===== config.mk =====
export PLATFORM = asap7
export DESIGN_NAME = signal_sync_filt
export DESIGN_NICKNAME = d
export VERILOG_FILES = /design/src/rtl/signal_sync_pkg.sv /design/src/rtl/signal_sync_chan.sv /design/src/rtl/signal_sync_filt.sv
export SDC_FILE = /design/constraint.sdc
export NUM_CORES = 1
export LEC_CHECK = 0
export BUFFER_PORTS_ARGS = -buffer_cell BUFx2_ASAP7_75t_R
export CAP_MARGIN = 40
export CORE_AREA = 1 1 5.1 5.3
export CORNER = BC
export DETAILED_ROUTE_END_ITERATION = 8
export DIE_AREA = 0 0 6.1 6.3
export PLACE_DENSITY = 0.39
export SLEW_MARGIN = 20
export SYNTH_ARGS = -nofsm -noshare
export SYNTH_HDL_FRONTEND = slang
export SYNTH_HIERARCHICAL = 1
export SYNTH_MINIMUM_KEEP_SIZE = 0
export SYNTH_SLANG_ARGS = --single-unit

===== constraint.sdc =====
# times in ps, capacitances in fF
create_clock -name clkB -period 150 [get_ports clkB]
set_clock_uncertainty 10 [all_clocks]
set_input_delay 30 -clock clkB [delete_from_list [all_inputs] [get_ports clkB]]
set_output_delay 30 -clock clkB [all_outputs]
set_load 1 [all_outputs]

===== src/rtl/signal_sync_pkg.sv =====
// Shared helpers for the multi-channel level synchronizer: counter sizing,
// the minimum chain depth, and an elaboration-time parameter guard.
`ifndef SIGNAL_SYNC_PKG_SV
`define SIGNAL_SYNC_PKG_SV

// Expands to generate items that stop elaboration on an illegal chain depth or filter length.
`define SIGNAL_SYNC_CHECK_PARAMS(stages, filter) \
    if ((stages) < signal_sync_pkg::SYNC_MIN_STAGES) begin : gBadStages \
        $error("signal_sync: STAGES must be at least %0d", signal_sync_pkg::SYNC_MIN_STAGES); \
    end \
    if ((filter) < 0) begin : gBadFilter \
        $error("signal_sync: FILTER must not be negative"); \
    end

package signal_sync_pkg;

    localparam int SYNC_MIN_STAGES = 2;

    typedef struct packed {
        logic level;
        logic rise;
        logic fall;
        logic busy;
    } chanStatus_t;

    function automatic int clog2(input int value);
        int result;
        int span;
        result = 0;
        span   = 1;
        while (span < value) begin
            span   = span << 1;
            result = result + 1;
        end
        return result;
    endfunction

    // The stability counter needs a real bit even when filtering is disabled.
    function automatic int cntWidth(input int filter);
        return (clog2(filter + 1) < 1) ? 1 : clog2(filter + 1);
    endfunction

endpackage

`endif


===== src/rtl/signal_sync_chan.sv =====
// One synchronized, glitch-filtered channel: flop chain, stability counter,
// output level register and coincident rise/fall pulse registers.
module signal_sync_chan
    import signal_sync_pkg::*;
#(
    parameter int   STAGES = 2,
    parameter int   FILTER = 0,
    parameter logic INIT   = 1'b0
) (
    input  logic        clkB,
    input  logic        rst_clkB,
    input  logic        inAsync,
    output chanStatus_t status
);

    localparam int               CNT_W   = cntWidth(FILTER);
    localparam logic [CNT_W-1:0] CNT_MAX = CNT_W'(FILTER);

    `SIGNAL_SYNC_CHECK_PARAMS(STAGES, FILTER)

    (* ASYNC_REG = "TRUE" *) logic [STAGES-1:0] syncChain;

    logic             sLevel;
    logic             outLevel;
    logic             riseQ;
    logic             fallQ;
    logic [CNT_W-1:0] cnt;
    logic             countDone;

    assign sLevel    = syncChain[STAGES-1];
    assign countDone = (cnt == CNT_MAX);

    // NOTE: non-blocking assignments so every register here samples pre-edge values.
    always_ff @(posedge clkB) begin
        if (rst_clkB) begin
            syncChain <= {STAGES{INIT}};
            outLevel  <= INIT;
            cnt       <= '0;
            riseQ     <= 1'b0;
            fallQ     <= 1'b0;
        end else begin
            syncChain <= {syncChain[STAGES-2:0], inAsync};
            // Pulses are registered alongside outLevel so they share its transition cycle.
            riseQ     <= ~outLevel &  sLevel & countDone;
            fallQ     <=  outLevel & ~sLevel & countDone;
            if (sLevel == outLevel) begin
                cnt <= '0;
            end else if (countDone) begin
                outLevel <= sLevel;
                cnt      <= '0;
            end else begin
                cnt <= cnt + CNT_W'(1);
            end
        end
    end

    assign status = '{level: outLevel, rise: riseQ, fall: fallQ, busy: (cnt != '0)};

endmodule


===== src/rtl/signal_sync_filt.sv =====
// Multi-channel level synchronizer into the clkB domain; channels are independent,
// so this is not a coherent bus synchronizer.
module signal_sync_filt
    import signal_sync_pkg::*;
#(
    parameter int               WIDTH  = 1,
    parameter int               STAGES = 2,
    parameter int               FILTER = 0,
    parameter logic [WIDTH-1:0] INIT   = {WIDTH{1'b0}}
) (
    input  logic             clkB,
    input  logic             rst_clkB,
    input  logic [WIDTH-1:0] in_clkA,
    output logic [WIDTH-1:0] out_clkB,
    output logic [WIDTH-1:0] rise_clkB,
    output logic [WIDTH-1:0] fall_clkB,
    output logic [WIDTH-1:0] busy_clkB
);

    if (WIDTH < 1) begin : gBadWidth
        $error("signal_sync_filt: WIDTH must be at least 1");
    end

    for (genvar i = 0; i < WIDTH; i++) begin : gChan
        chanStatus_t status;

        signal_sync_chan #(
            .STAGES (STAGES),
            .FILTER (FILTER),
            .INIT   (INIT[i])
        ) uChan (
            .clkB     (clkB),
            .rst_clkB (rst_clkB),
            .inAsync  (in_clkA[i]),
            .status   (status)
        );

        assign out_clkB[i]  = status.level;
        assign rise_clkB[i] = status.rise;
        assign fall_clkB[i] = status.fall;
        assign busy_clkB[i] = status.busy;
    end

endmodule


==> results.txt, run 1 <==
first-pass GRT wire length - 75 um
RSZ-0062 raised after global routing - false
status - finished clean
Routed Antenna Nets - 0
PostCTS Resize Cnt - 0
hold buffer count at cts - 0
CTS HTree Levels - 1
switching share of power - 0.224
WP buf/inv - 2
CTS buffer count - 3
Final min period - 137 ps
Async S/R FF share, synth - 0
fillcell total - 89
sequential cell area - 1.75 um^2
Clock Latency Late Sink - 26 ps
hold_ws - 1.73 ps
synthesized net count - 26
Yosys top cell area share - 0.583
leakage power - 1.99 nW
Post-CTS Repair Setup Buffers - 0
Rows - 15
PD cells - 28400 nW/um^2
crit end category - output pin
die width - 6.10 um
Post-synth top cells - DFFHQNx1 (6), BUFx2 (4), INVx1 (4)
Seq cells post-synth - 6
Worst setup SP type - flip-flop
combinational share of power - 0.064
Ports - 7
Pwr Total - 121 uW
Post-Layout Inst Area - 4.24 um^2
WP data arrival - 97 ps
top cells by area, synth - DFFHQNx1 (58%), BUFx2 (9.7%), AND4x2 (7.8%)
height of the chip - 6.30 um
largest stage delay on the critical path - 46 ps
fraction of layout cells with a size suffix above 1 - 0.536
synth warn - 33
Distinct cells, synth - 11
HP Class - in -> reg
vias post-DR - 162
Finished Layout Cells - 58
final critical-path share of the clock period - 0.916
starting density of the core - 0.183
Slowest-stage cell, CP - DFFHQNx1
Synth area leader - DFFHQNx1
CTS tree - built
Setup WS pre-CTS - 42.2 ps
Tightest Pin Transition - 33.7 ps
prevailing post-synth register cell - DFFHQNx1
DP Wirelength - 30.4 um
crit-path max FO - 5
wire per inst - 0.672 um
Routed Wire Length - 39 um
CTS Buffer Depth - 2
die area - 38.4 um^2
hold violation count in the final report - 0
GP Congestion - 0.471
Sequential Power Share - 0.537
vias in the first global route - 190
Cells after DPL - 55
clk root buf - BUFx2
Post-Syn Instances - 23
worst path cell trace - INVx1 > BUFx2
max-cap violation count - 0
DR vias/cell - 2.79
Data required, critical path - 110 ps
clock sinks - 6
Mean Syn Cell Area - 0.131 um^2
register area share after synthesis - 0.583
initial DRC count - 0
Slew headroom - 0.895
Post-DP Area - 4.02 um^2
Multi-input gate area - 0.612 um^2
Fmax achieved - 7.28 GHz
Core ar. - 16.4 um^2
largest net degree at the start of global routing - 6
Top delay family on crit path - flip-flops
First-pass DRT Iterations - 1
CP Class - reg -> out
Final #Nets - 33
clock slew at reported path FFs - 9 ps
post-synthesis cell area - 3.00 um^2
Remaining DRCs - 0
Tot GR Track Use - 0.0171
final critical-path setup slack - 12.6 ps
maximum VDD drop - 4.84 mV
grt ovf - 0
Final setup viols - 0
Pins Over Slew Limit - 0
PortBufs - 6
P_sw - 27.0 uW
Diodes inserted - 0
Area Overhead vs Synth - 41.3%
total negative slack - 0 ps
final core occ - 0.259
most frequent cell after synthesis - DFFHQNx1
internal power - 93.5 uW
Clk pwr share - 0.399
[power groups by stage]
stage	Sequential [mW]	Combinational (mW)	Clock [mW]
floorplan	0.0660	0.00578	0
global placement	0.0661	0.00765	0
detailed placement	0.0661	0.00779	0
CTS	0.0647	0.00782	0.0490
global route	0.0648	0.00828	0.0513
finish	0.0648	0.00775	0.0480
[per-layer routing]
metal,GRT usage,wire length [um]
M2,0.0286,16
M3,0.0236,13
M4,0.0298,8
M5,0.00653,0
M6,0,0
M7,0,0
[area by class of cell]
type                    count  area share
multi-input cells           6       0.144
flip-flops and latches      6       0.412
clock buffers               3      0.0515
well taps                  30       0.206
inverters                   6      0.0722
repair buffers              6       0.103
tie cells                   1      0.0103
[kinds of logic (layout without fill, tap and decap cells)]
family	Yosys count	after routing	synth area share
buffers and inverters	10	15	0.199
and+or+nand+nor	5	5	0.165
other	1	1	0.0146
DFF	6	6	0.583
AOI/OAI and AO/OA	1	1	0.0388
[flip-flops by register name, indices dropped and copies added, names as in the netlist]
signal	count
gChan.uChan/riseQ	1
gChan.uChan/syncChain	2
gChan.uChan/cnt	1
gChan.uChan/fallQ	1
gChan.uChan/outLevel	1
[worst reg2reg max path, delay by kind of cell, from the launching register on]
| family | cells | stage delay [ps] |
|---|---|---|
| flops | 1 | 46 |
| compound gates | 1 | 20 |
| simple gates | 1 | 12 |
[placed cells by master, fill, tap and decap left out]
cell	netlist	final
AND2x2	1	1
AND4x2	2	2
BUFx2	4	9
DFFHQNx1	6	6
INVx1	4	4
INVx2	1	1
INVx3	1	1
NAND2x1	1	1
NOR2x1	1	1
OA211x2	1	1
TIELOx1	1	1
[path summary, 6_finish.rpt]
check                                 to                        start  slack, ps  cells past startpoint
min          gChan[0].uChan/syncChain[1]                     rst_clkB          2                      2
max                            busy_clkB           gChan[0].uChan/cnt         13                      2
max reg2reg      gChan[0].uChan/outLevel           gChan[0].uChan/cnt         54                      2
min reg2reg  gChan[0].uChan/syncChain[1]  gChan[0].uChan/syncChain[0]         23                      1
No activity file was read; power rests on OpenSTA's default activity.
==> run 2: changes to the inputs <==
--- a/config.mk
+++ b/config.mk
@@ -12,6 +12,7 @@
 export DETAILED_ROUTE_END_ITERATION = 8
 export DIE_AREA = 0 0 6.1 6.3
 export PLACE_DENSITY = 0.39
+export RECOVER_POWER = 100
 export SLEW_MARGIN = 20
 export SYNTH_ARGS = -nofsm -noshare
 export SYNTH_HDL_FRONTEND = slang
==> run 2 against run 1 <==
Compared with the run above: combinational power decreased by 2%; sequential share of layout area increased by 0.14 points; core utilization decreased by 0.089 points; total power decreased by 0.13%; critical path depth unchanged; register-to-register slack about the same.
==> results.txt, run 2 (same netlist as run 1, synthesis figures left out) <==
status - finished clean (unchanged)
CTS tree - built (unchanged)
Routed Antenna Nets - 0 (unchanged)
PD cells - 28500 nW/um^2 (was 28400 nW/um^2)
height of the chip - 6.30 um (unchanged)
final critical-path setup slack - 12.6 ps (about the same)
Tightest Pin Transition - 33.7 ps (about the same)
Final min period - 137 ps (about the same)
Data required, critical path - 110 ps (about the same)
grt ovf - 0 (unchanged)
Final #Nets - 33 (unchanged)
DR vias/cell - 2.79 (unchanged)
max-cap violation count - 0 (unchanged)
clock sinks - 6 (unchanged)
First-pass DRT Iterations - 1 (unchanged)
vias in the first global route - 190 (unchanged)
initial DRC count - 0 (unchanged)
CTS HTree Levels - 1 (unchanged)
Post-CTS Repair Setup Buffers - 0 (unchanged)
die width - 6.10 um (unchanged)
hold buffer count at cts - 0 (unchanged)
Area Overhead vs Synth - 40.8% (was 41.3%)
DRT M2 WL - 16 um (unchanged)
Ports - 7 (unchanged)
vias post-DR - 162 (unchanged)
routed length on M4 - 8 um (unchanged)
most frequent cells in the layout - BUFx2 (9), DFFHQNx1 (6), INVx1 (5) (was BUFx2 (9), DFFHQNx1 (6), INVx1 (4))
PortBufs - 6 (unchanged)
Rows - 15 (unchanged)
fillcell total - 88 (was 89)
most common cell after layout, fill and taps aside - BUFx2 (unchanged)
CP Class - reg -> out (unchanged)
HP Class - in -> reg (unchanged)
Remaining DRCs - 0 (unchanged)
Routed Wire Length - 39 um (unchanged)
first-pass GRT wire length - 75 um (unchanged)
worst path cell trace - INVx1 > BUFx2 (unchanged)
fraction of layout cells with a size suffix above 1 - 0.500 (was 0.536)
Setup WS pre-CTS - 42.2 ps (unchanged)
Largest register FFs - 2 (unchanged)
starting density of the core - 0.183 (unchanged)
Core ar. - 16.4 um^2 (unchanged)
CTS buffer count - 3 (unchanged)
Most flops, register - gChan.uChan/syncChain (unchanged)
clk root buf - BUFx2 (unchanged)
Worst setup SP type - flip-flop (unchanged)
hold violation count in the final report - 0 (unchanged)
Slowest-stage cell, CP - DFFHQNx1 (unchanged)
wire per inst - 0.672 um (unchanged)
PostCTS Resize Cnt - 0 (unchanged)
crit-path max FO - 5 (unchanged)
CTS Buffer Depth - 2 (unchanged)
crit end category - output pin (unchanged)
clock slew at reported path FFs - 9 ps (about the same)
WP data arrival - 97 ps (about the same)
Slew headroom - 0.895 (unchanged)
M3 routed WL - 13 um (unchanged)
GP Congestion - 0.471 (unchanged)
die area - 38.4 um^2 (unchanged)
largest stage delay on the critical path - 46 ps (about the same)
maximum VDD drop - 4.84 mV (about the same)
leakage power - 1.98 nW (was 1.99 nW)
Pins Over Slew Limit - 0 (unchanged)
RSZ-0062 raised after global routing - false (unchanged)
Clock Latency Late Sink - 26 ps (about the same)
total negative slack - 0 ps (unchanged)
Fmax achieved - 7.28 GHz (about the same)
DP Wirelength - 30.4 um (unchanged)
Diodes inserted - 0 (unchanged)
final critical-path share of the clock period - 0.916 (about the same)
Tot GR Track Use - 0.0171 (unchanged)
Final setup viols - 0 (unchanged)
largest net degree at the start of global routing - 6 (unchanged)
==> run 2: cell types whose count changed in the layout (fill, tap and decap cells not counted) <==
cell   before  now
INVx1       4    5
INVx2       1    0
==> run 2: through the flow <==
step	cells	area, um^2	utilization	power [mW]	hold slack [ps]
5_1_grt	58	4.23	0.258	0.124	-0.0437
6_report	58	4.23	0.258	0.120	0.558
4_1_cts	58	4.24	0.259	0.122	1.51
2_1_floorplan	23	3.00	-	0.0718	15.2
3_5_place_dp	55	4.02	0.245	0.0739	23.0
3_3_place_gp	55	4.02	0.245	0.0738	23.2
==> run 2: power breakdown <==
| part | internal (mW) | switching [mW] |
|---|---|---|
| logic | 0.00429 | 0.00329 |
| registers | 0.0627 | 0.00211 |
| clock network | 0.0265 | 0.0215 |
==> run 2: worst max-delay path: cells and delay by family, from the launching register on <==
| family | cells | cell delay, ps |
|---|---|---|
| buf+inv | 2 | 25 |
| flops | 1 | 46 |
==> run 2: final timing paths <==
check	start	to	slack (ps)	cells after the start
min	rst_clkB	gChan[0].uChan/syncChain[1]	0.6	2
min reg2reg	gChan[0].uChan/syncChain[0]	gChan[0].uChan/syncChain[1]	23	1
max reg2reg	gChan[0].uChan/cnt	gChan[0].uChan/outLevel	54	2
max	gChan[0].uChan/cnt	busy_clkB	13	2
==> run 2: layout make-up <==
cell class                 count  area [um^2]  share of cell area
timing repair buffer           6        0.437               0.103
tie                            1       0.0437              0.0103
multi-input combinational      6        0.612               0.145
sequential                     6         1.75               0.414
clock buffer                   3        0.219              0.0517
tap                           30        0.875               0.207
inverter                       6        0.292              0.0690
==> run 2: per-layer routing <==
layer	part of all wire	vias up	global-route usage
M1	-	73	-
M4	0.21	4	0.0298
M2	0.41	75	0.0286
M3	0.33	10	0.0236
M7	0	-	0
M5	0	0	0.00653
M6	0	0	0
==> run 3: changes to the inputs <==
--- a/config.mk
+++ b/config.mk
@@ -11,7 +11,6 @@
 export CORNER = BC
 export DETAILED_ROUTE_END_ITERATION = 8
 export DIE_AREA = 0 0 6.1 6.3
-export PLACE_DENSITY = 0.39
 export RECOVER_POWER = 100
 export SLEW_MARGIN = 20
 export SYNTH_ARGS = -nofsm -noshare
==> run 3 against run 2 <==
Compared with the run above: the flow now finishes with violations (negative hold slack); first-iteration DRC count is 1 higher; clock power decreased by 1%; hold slack lost 0.58 ps; sequential power about the same; total power fell by 0.67%; sequential share of layout area is the same; clock-buffer cell count unchanged; wire length is 10% lower.
==> results.txt, run 3 (same netlist as run 1, synthesis figures left out) <==
status - complete, but fails checks (was finished clean)
failing checks - negative hold slack
Tot GR Track Use - 0.0156 (was 0.0171)
final critical-path setup slack - 13.3 ps (was 12.6 ps)
Remaining DRCs - 0 (unchanged)
die width - 6.10 um (unchanged)
first-pass GRT wire length - 63 um (was 75 um)
die area - 38.4 um^2 (unchanged)
Ports - 7 (unchanged)
CTS HTree Levels - 1 (unchanged)
most common cell after layout, fill and taps aside - BUFx2 (unchanged)
CP Class - reg -> out (unchanged)
Tightest Pin Transition - 32.6 ps (was 33.7 ps)
clock slew at reported path FFs - 9 ps (about the same)
starting density of the core - 0.183 (unchanged)
HP Class - in -> reg (unchanged)
Final min period - 137 ps (about the same)
CTS buffer count - 3 (unchanged)
Routed Wire Length - 35 um (was 39 um)
hold buffer count at cts - 0 (unchanged)
final critical-path share of the clock period - 0.911 (was 0.916)
RSZ-0062 raised after global routing - false (unchanged)
hold violation count in the final report - 1 (was 0)
maximum VDD drop - 4.94 mV (was 4.84 mV)
DP Wirelength - 29.2 um (was 30.4 um)
CTS Buffer Depth - 2 (unchanged)
PostCTS Resize Cnt - 0 (unchanged)
CTS tree - built (unchanged)
PortBufs - 6 (unchanged)
wire per inst - 0.603 um (was 0.672 um)
Clock Latency Late Sink - 26 ps (about the same)
GP Congestion - 0.457 (was 0.471)
crit end category - output pin (unchanged)
clk root buf - BUFx2 (unchanged)
grt ovf - 0 (unchanged)
vias in the first global route - 156 (was 190)
crit-path max FO - 5 (unchanged)
PD cells - 28300 nW/um^2 (was 28500 nW/um^2)
most frequent cells in the layout - BUFx2 (9), DFFHQNx1 (6), INVx1 (5) (unchanged)
top layer in use - M5
Setup WS pre-CTS - 41.5 ps (was 42.2 ps)
Final setup viols - 0 (unchanged)
Rows - 15 (unchanged)
First-pass DRT Iterations - 2 (was 1)
DR vias/cell - 2.74 (was 2.79)
M3 routed WL - 11 um (was 13 um)
initial DRC count - 1 (was 0)
total negative slack - 0 ps (unchanged)
Pins Over Slew Limit - 0 (unchanged)
height of the chip - 6.30 um (unchanged)
Data required, critical path - 110 ps (about the same)
Routed Antenna Nets - 0 (unchanged)
Core ar. - 16.4 um^2 (unchanged)
Area Overhead vs Synth - 40.8% (unchanged)
max-cap violation count - 0 (unchanged)
Slew headroom - 0.898 (was 0.895)
Largest register FFs - 2 (unchanged)
largest net degree at the start of global routing - 6 (unchanged)
Worst setup SP type - flip-flop (unchanged)
WP data arrival - 97 ps (about the same)
DRT M2 WL - 11 um (was 16 um)
fillcell total - 83 (was 88)
leakage power - 1.98 nW (unchanged)
fraction of layout cells with a size suffix above 1 - 0.500 (unchanged)
hold_ws - -0.0253 ps (was 0.558 ps)
Most flops, register - gChan.uChan/syncChain (unchanged)
Final #Nets - 33 (unchanged)
routed length on M4 - 10 um (was 8 um)
clock sinks - 6 (unchanged)
Post-CTS Repair Setup Buffers - 0 (unchanged)
vias post-DR - 159 (was 162)
Fmax achieved - 7.32 GHz (was 7.28 GHz)
Diodes inserted - 0 (unchanged)
==> run 3: cell counts in the layout (fill, tap and decap cells not counted) <==
Identical to the previous run, type by type.
==> run 3: worst paths after layout <==
path | start | end | slack [ps] | cells past startpoint
setup / recovery | gChan[0].uChan/cnt | busy_clkB | 13 | 2
hold / removal | rst_clkB | gChan[0].uChan/syncChain[1] | -0.03 | 2
setup reg to reg | gChan[0].uChan/cnt | gChan[0].uChan/outLevel | 54 | 2
hold reg to reg | gChan[0].uChan/syncChain[0] | gChan[0].uChan/syncChain[1] | 23 | 1
==> run 3: stage by stage <==
stage / area (um^2) / util / instances / power [mW] / hold WS [ps]
after floorplan: 3.00 / - / 23 / 0.0718 / 15.2
after global placement: 4.02 / 0.245 / 55 / 0.0738 / 22.9
after detailed placement: 4.02 / 0.245 / 55 / 0.0739 / 23.2
after CTS: 4.24 / 0.259 / 58 / 0.121 / 0.668
after global routing: 4.23 / 0.258 / 58 / 0.124 / -0.491
final: 4.23 / 0.258 / 58 / 0.120 / -0.0253
==> run 3: metal layers <==
layer  vias to the layer above  global-route usage
M7                           -                   0
M6                           0                   0
M5                           0             0.00871
M4                           3              0.0356
M3                          13              0.0179
M2                          70              0.0205
M1                          73                   -
==> run 3: critical path, cell delays in order, from the launching register on <==
cell and delay [ps]:
DFFHQNx1 46, INVx1 10, BUFx2 14
==> run 3: cell type report <==
type / count / area (um^2) / share of cell area
well taps: 30 / 0.875 / 0.207
repair buffers: 6 / 0.437 / 0.103
inverters: 6 / 0.292 / 0.0690
flip-flops and latches: 6 / 1.75 / 0.414
multi-input cells: 6 / 0.612 / 0.145
clock buffers: 3 / 0.219 / 0.0517
tie cells: 1 / 0.0437 / 0.0103
==> run 3: report_power, final <==
| part | internal (mW) | switching [mW] |
|---|---|---|
| combinational | 0.00429 | 0.00316 |
| sequential | 0.0627 | 0.00206 |
| clock | 0.0265 | 0.0209 |
